## src/rtl/fft_output_reorder.sv

```systemverilog
// Output stage of the 16-point DIF FFT: captures a bit-reversed 16-lane frame and streams it serially in natural order.
// Optional FFT_REORDER_MAG_EN adds out_mag = re*re + im*im, registered alongside the bin data.
module fft_output_reorder #(
    parameter int WIDTH  = 16,
    parameter int BITREV = 1
) (
    input  logic                  clk,
    input  logic                  rst,
    input  logic [WIDTH*16-1:0]   in_real,
    input  logic [WIDTH*16-1:0]   in_imag,
    input  logic                  in_load,
    output logic                  in_ready,
    output logic                  in_overrun,
    output logic [WIDTH-1:0]      out_real,
    output logic [WIDTH-1:0]      out_imag,
    output logic [3:0]            out_bin,
    output logic                  out_valid,
    input  logic                  out_ready,
    output logic                  out_last
`ifdef FFT_REORDER_MAG_EN
    ,
    output logic [2*WIDTH-1:0]    out_mag
`endif
);

    typedef enum logic [0:0] {IDLE = 1'b0, STREAM = 1'b1} state_t;

    state_t           state_r, state_s;
    logic [WIDTH-1:0] real_buf_r [16];
    logic [WIDTH-1:0] imag_buf_r [16];
    logic [3:0]       cnt_r;
    logic             armed_r;
    logic             valid_r, last_r, overrun_r;
    logic [WIDTH-1:0] real_r, imag_r;
    logic             fire_s, done_s, ready_s, load_s;
    logic [3:0]       nxt_cnt_s, nxt_lane_s;

    function automatic logic [3:0] sel(input logic [3:0] k);
        if (BITREV != 0) begin
            return {k[0], k[1], k[2], k[3]};
        end else begin
            return k;
        end
    endfunction

`ifdef FFT_REORDER_MAG_EN
    logic [2*WIDTH-1:0] mag_r;

    // Sign-extend before squaring so the most negative value squares correctly.
    function automatic logic [2*WIDTH-1:0] mag(input logic [WIDTH-1:0] re, input logic [WIDTH-1:0] im);
        logic signed [2*WIDTH-1:0] re_x, im_x, rr, ii;
        re_x = {{WIDTH{re[WIDTH-1]}}, re};
        im_x = {{WIDTH{im[WIDTH-1]}}, im};
        rr   = re_x * re_x;
        ii   = im_x * im_x;
        return $unsigned(rr + ii);
    endfunction

    assign out_mag = mag_r;
`endif

    // Handshake decode and next-state selection.
    always_comb begin
        state_s    = state_r;
        fire_s     = valid_r && out_ready;
        done_s     = fire_s && last_r;
        ready_s    = armed_r && ((state_r == IDLE) || done_s);
        load_s     = in_load && ready_s;
        nxt_cnt_s  = cnt_r + 4'd1;
        nxt_lane_s = sel(nxt_cnt_s);
        case (state_r)
            IDLE: begin
                if (load_s) begin
                    state_s = STREAM;
                end else begin
                    state_s = IDLE;
                end
            end
            STREAM: begin
                if (load_s) begin
                    state_s = STREAM;
                end else if (done_s) begin
                    state_s = IDLE;
                end else begin
                    state_s = STREAM;
                end
            end
            default: state_s = IDLE;
        endcase
    end

    // State register.
    always_ff @(posedge clk or posedge rst) begin
        if (rst) begin
            state_r <= IDLE;
        end else begin
            state_r <= state_s;
        end
    end

    // Frame capture and beat datapath; bin 0 is lane 0 in either ordering, so it is taken straight from the input.
    always_ff @(posedge clk or posedge rst) begin
        if (rst) begin
            for (int j = 0; j < 16; j++) begin
                real_buf_r[j] <= '0;
                imag_buf_r[j] <= '0;
            end
            cnt_r     <= 4'd0;
            armed_r   <= 1'b0;
            valid_r   <= 1'b0;
            last_r    <= 1'b0;
            overrun_r <= 1'b0;
            real_r    <= '0;
            imag_r    <= '0;
`ifdef FFT_REORDER_MAG_EN
            mag_r     <= '0;
`endif
        end else begin
            armed_r   <= 1'b1;
            overrun_r <= in_load && !ready_s;
            if (load_s) begin
                for (int j = 0; j < 16; j++) begin
                    real_buf_r[j] <= in_real[j*WIDTH +: WIDTH];
                    imag_buf_r[j] <= in_imag[j*WIDTH +: WIDTH];
                end
                cnt_r   <= 4'd0;
                valid_r <= 1'b1;
                last_r  <= 1'b0;
                real_r  <= in_real[WIDTH-1:0];
                imag_r  <= in_imag[WIDTH-1:0];
`ifdef FFT_REORDER_MAG_EN
                mag_r   <= mag(in_real[WIDTH-1:0], in_imag[WIDTH-1:0]);
`endif
            end else if (done_s) begin
                valid_r <= 1'b0;
                last_r  <= 1'b0;
            end else if (fire_s) begin
                cnt_r   <= nxt_cnt_s;
                last_r  <= (cnt_r == 4'd14);
                real_r  <= real_buf_r[nxt_lane_s];
                imag_r  <= imag_buf_r[nxt_lane_s];
`ifdef FFT_REORDER_MAG_EN
                mag_r   <= mag(real_buf_r[nxt_lane_s], imag_buf_r[nxt_lane_s]);
`endif
            end else begin
                cnt_r   <= cnt_r;
            end
        end
    end

    assign in_ready   = ready_s;
    assign in_overrun = overrun_r;
    assign out_real   = real_r;
    assign out_imag   = imag_r;
    assign out_bin    = cnt_r;
    assign out_valid  = valid_r;
    assign out_last   = last_r;

endmodule
```

## config.mk

```make
export PLATFORM = asap7
export DESIGN_NAME = fft_output_reorder
export DESIGN_NICKNAME = d
export VERILOG_FILES = /design/src/rtl/fft_output_reorder.sv
export SDC_FILE = /design/constraint.sdc
export NUM_CORES = 2
export LEC_CHECK = 0
export ABC_AREA = 0
export ABC_CLOCK_PERIOD_IN_PS = 8370
export BUFFER_PORTS_ARGS = -buffer_cell BUFx2_ASAP7_75t_R
export CAP_MARGIN = 10
export CELL_PAD_IN_SITES_DETAIL_PLACEMENT = 0
export CELL_PAD_IN_SITES_GLOBAL_PLACEMENT = 1
export CORE_MARGIN = 1
export CORE_UTILIZATION = 45
export CORNER = WC
export DETAILED_ROUTE_END_ITERATION = 8
export PLACE_DENSITY = 0.88
export SETUP_SLACK_MARGIN = 5.0
export SYNTH_ARGS = -nofsm -noshare
export SYNTH_HDL_FRONTEND = slang
export SYNTH_SLANG_ARGS = --single-unit
```

## constraint.sdc

```tcl
# times in ps, capacitances in fF
create_clock -name clk -period 8370 [get_ports clk]
set_input_delay 1674 -clock clk [delete_from_list [all_inputs] [get_ports clk]]
set_output_delay 1674 -clock clk [all_outputs]
set_load 5 [all_outputs]
```

## Yosys cells after proc, flatten, opt, wreduce, memory -nomap -nowiden

Cells that the tools add are included.

| operators by class | value |
|---|---|
| $add $sub $neg | 1 |
| magnitude comparators | 1 |
| equality and inequality tests | 2 |
| muxes and demuxes | 24 |
| bitwise operators | 2 |
| reductions and logical operators | 11 |

Operators by type and width:

| cell | number |
|---|---|
| $mux 16 | 10 |
| $bmux 16 s4 | 2 |
| $mux 4 | 3 |
| $mux 1 | 8 |
| $ge 5x5->1 const B | 1 |
| $logic_and 1x1->1 | 5 |
| $not 4->5 | 1 |
| $add 4x1->4 const B | 1 |
| $eq 4x4->1 const B | 1 |
| $reduce_bool 2->1 | 2 |
| $reduce_bool 3->1 | 1 |
| $ne 2x1->1 const B | 1 |
| $pmux 1 s2 | 1 |
| $reduce_and 2->1 | 1 |
| $logic_not 1->1 | 1 |
| $logic_or 1x1->1 | 1 |
| $not 1->1 | 1 |

| word-level totals | value |
|---|---|
| register bits after elaboration | 553 |
| input port bits | 516 |
| logic and storage cells | 81 |

## Longest topological paths before layout

| logic depth | value |
|---|---|
| depth in word-level cells | 8 |
| gate-level depth with buffers | 12 |

## Worst setup path after synthesis

Ideal clock, no wire load.

| timing path | value |
|---|---|
| path kind | input port to output port |
| from | input out_ready |
| to | output in_ready |
| arrival | 1810.2 ps |
| data required time | 6696.0 ps |
| path slack | 4885.8 ps |
| cell stages on the path | 3 |
| buffers on the path | 2 |
| path through | AO32x1 BUFx2 BUFx2 |

| on the way | value |
|---|---|
| cells in the longest elaborated chain, start to end | 4 |

RTL lines:

| item | RTL line | RTL |
|---|---|---|
| start: declaration | 18 | `input logic out_ready,` |
| $logic_and 1x1->1 | 65 | `fire_s = valid_r && out_ready;` |
| $logic_and 1x1->1 | 66 | `done_s = fire_s && last_r;` |
| $logic_or 1x1->1 | 67 | `ready_s = armed_r && ((state_r == IDLE) \|\| done_s);` |
| $logic_and 1x1->1 | 67 |  |
| end: declaration | 12 | `output logic in_ready,` |

No other way between the ends.

## Final worst setup path

Ends and elaborated chain as after synthesis.

==> results.yml <==
outcome:
  status: "complete, no violations"
sta:
  fmax_mhz: 282.7
  rsz0062_at_grt: "false"
  final_max_slew_viol_count: 0
  period_needed_ps: 3537
  skew_ps: 12.54
  finalCritPeriodShare_pct: 42.26
  relSlewSlack_pct: 11.30
  setup_viol: 0
  tns_ps: 0
  hold_viol: 0
  worst_slew_pin_slew_ps: 283.8
finish:
  nets: 4433
  syn2layout_area_growth_pct: 16.14
  drive_above_1_share_pct: 36.91
  layout.cells.most_common: "BUFx2"
  num_antenna_cells: 0
  layout_common_cells: "575 x BUFx2, 554 x OA21x2, 554 x TIEHIx1, 553 x DFFASRHQNx1, 483 x NAND2x1"
  fin_cells: 4227
global_route:
  grt_pass1_vias: 29550
  grt_pass1_wl_um: 18230
  grt_max_degree: 98
  grt.total_usage_pct: 13.30
  overflow: 0
cts:
  cts_tree: "done"
  cts_setup_buffers: 0
  cts_root_buffer: "BUFx8"
  cts_num_sinks: 553
  h-tree-depth: 2
  cts.path.max_buffers: 3
  path_clk_slew_ps: 22
  post_cts_resize_count: 0
  cts_buffers: 35
  cts-hold-fix-buffers: 0
  insertion_delay_ps: 136
yosys:
  synth_seq_cells: 553
  syn_avg_cell_area_sq_um: 0.1465
  yosysWarnings: 1
  syn_inst: 3012
  ys_types: 34
  syn_area_sq_um: 441.4
  ys_seq_area_share_pct: 47.49
drt:
  m3_length_um: 6184
  wl_per_cell_um: 2.997
  ant_nets: 0
  routed-wl-m4_um: 1759
  wl_m2_um: 4158
  wirelength_um: 12670
  drc_errors: 0
  vias: 33380
  vias_per_cell: 7.897
  drt-initial-drc-count: 941
  first_pass_iters: 4
pwr:
  p_per_area_nw_per_um2: 768.0
  power_leakage_nw: 4622
  ir_worst_vdd_uv: 272.3
floorplan:
  die_h_um: 33.32
  start_util_pct: 45.47
  coreArea_sq_um: 970.8
  rows: 115
  die_w_um: 33.32
  io_pins: 556
  die_area_sq_um: 1110
worst_setup_path:
  critPathMaxStageDelay_ps: 89
  worstPathRequired_ps: 6696
  critical-path-top-delay-family: "buffers and inverters"
  slowest_stage: "AO32x2"
  cp_common_cell: "BUFx2"
  crit_fanout: 12
  worstSetupPathType: "input pin to output port"
  end_kind: "output port"
  cp-start-kind: "input pin"
  cp.arrival_ps: 1863
  crit_chain: "BUFx2 -> AO32x2 -> BUFx2"
  cp_num_buf_inv: 2
place:
  io_buffers: 555
  dpl.hpwl_um: 8901
  placed_cells: 4166
  gp_congestion: 0.5876
min_path:
  hp-class: "flip-flop to flip-flop"
job:
  cap_violations: 0
-- cell usage after synthesis (all sizes together) --
library cell  instances  area [sq um]
AND2                 77         6.794
AND3                 80         6.998
AO21                224         19.60
AO22                  8         1.050
AO221                48         6.998
AO32                 14         1.633
AOI21                19         2.216
AOI211                6         1.050
AOI22                 1        0.1458
AOI221                2        0.4082
BUF                 295         22.22
DFFASRHQN           553         209.6
INV                 106         4.636
NAND2               484         42.34
NAND3                 1        0.1604
NOR2                 59         5.161
OA21                554         56.54
OA211                74         8.631
OA22                 35         5.103
OA222                 5        0.8748
OAI21                28         3.266
OAI22               104         15.16
OR2                  31         2.712
OR3                 196         17.15
OR4                   2        0.2041
OR5                   3        0.3499
TIEHI                 1       0.04374
XNOR2                 1        0.1604
XOR2                  1        0.1604
-- cells by family after synthesis --
| family | share of synthesized area, % |
|---|---|
| other | 0.009909 |
| flip-flops | 47.49 |
| buffers and inverters | 6.084 |
| AO/OA/AOI/OAI | 27.79 |
| XOR/XNOR | 0.07267 |
| AND/OR/NAND/NOR | 18.55 |
-- metrics by stage --
stage | cell area [sq um] | power, mW | util [%] | hold WS (ps) | setup WS, ps
floorplan | 465.6 | 0.3169 | - | 79.65 | 3976
global placement | 497.8 | 0.3420 | 51.28 | 82.09 | 4831
detailed placement | 497.8 | 0.3443 | 51.28 | 84.04 | 4832
CTS | 511.8 | 0.3927 | 52.71 | 83.80 | 4831
global route | 512.6 | 0.4063 | 52.80 | 84.77 | 4825
finish | 512.6 | 0.3937 | 52.80 | 83.65 | 4833
-- routing by layer --
layer | global-route usage (%) | vias up | share of wire (%)
M7 | 0 | - | 0
M6 | 0 | 2 | 0.016
M1 | - | 11690 | -
M3 | 26.81 | 2602 | 49
M5 | 3.617 | 10 | 4.4
M2 | 30.41 | 18710 | 33
M4 | 4.566 | 367 | 14
-- registers in the layout, summed over array words and instances, names as in the netlist --
signal and count:
real_buf_r 256, out_bin 4, out_last 1, in_overrun 1, out_valid 1, out_real 16, state_r 1, imag_buf_r 256
out_imag 16, armed_r 1
-- worst reg2reg max path: cells and delay by family (launching register included) --
| family | cells | stage delay [ps] |
|---|---|---|
| AO/OA/AOI/OAI | 4 | 225 |
| buffers and inverters | 3 | 468 |
| flip-flops | 1 | 119 |
| AND/OR/NAND/NOR | 2 | 126 |
-- final timing paths --
kind	slack (ps)	startpoint	end	cells after the start
worst max register to register	7416	out_last	out_imag[15]	9
min in group asynchronous	1592	rst	imag_buf_r[210]	2
worst min register to register	84	out_valid	out_valid	1
worst min-delay path	84	out_valid	out_valid	1
worst max-delay path	4833	out_ready	in_ready	3
max in group asynchronous	6352	rst	real_buf_r[189]	4
-- cell type report --
cell class | instances | area, sq um
clock inverter | 6 | 0.5249
multi-input combinational | 2057 | 204.9
clock buffer | 53 | 13.44
sequential | 553 | 209.6
tap | 288 | 8.398
fill | 5107 | 458.2
timing repair buffer | 610 | 46.67
tie | 554 | 24.23
inverter | 106 | 4.797
-- where the power goes --
group	switching (mW)	leakage [nW]	total (mW)	internal, mW
Combinational	0.0954	2840	0.206	0.107
Clock	0.0221	294	0.0487	0.0263
Sequential	0.0256	1490	0.139	0.112
Total	0.143	4620	0.394	0.246
No activity file was read; power rests on OpenSTA's default activity.
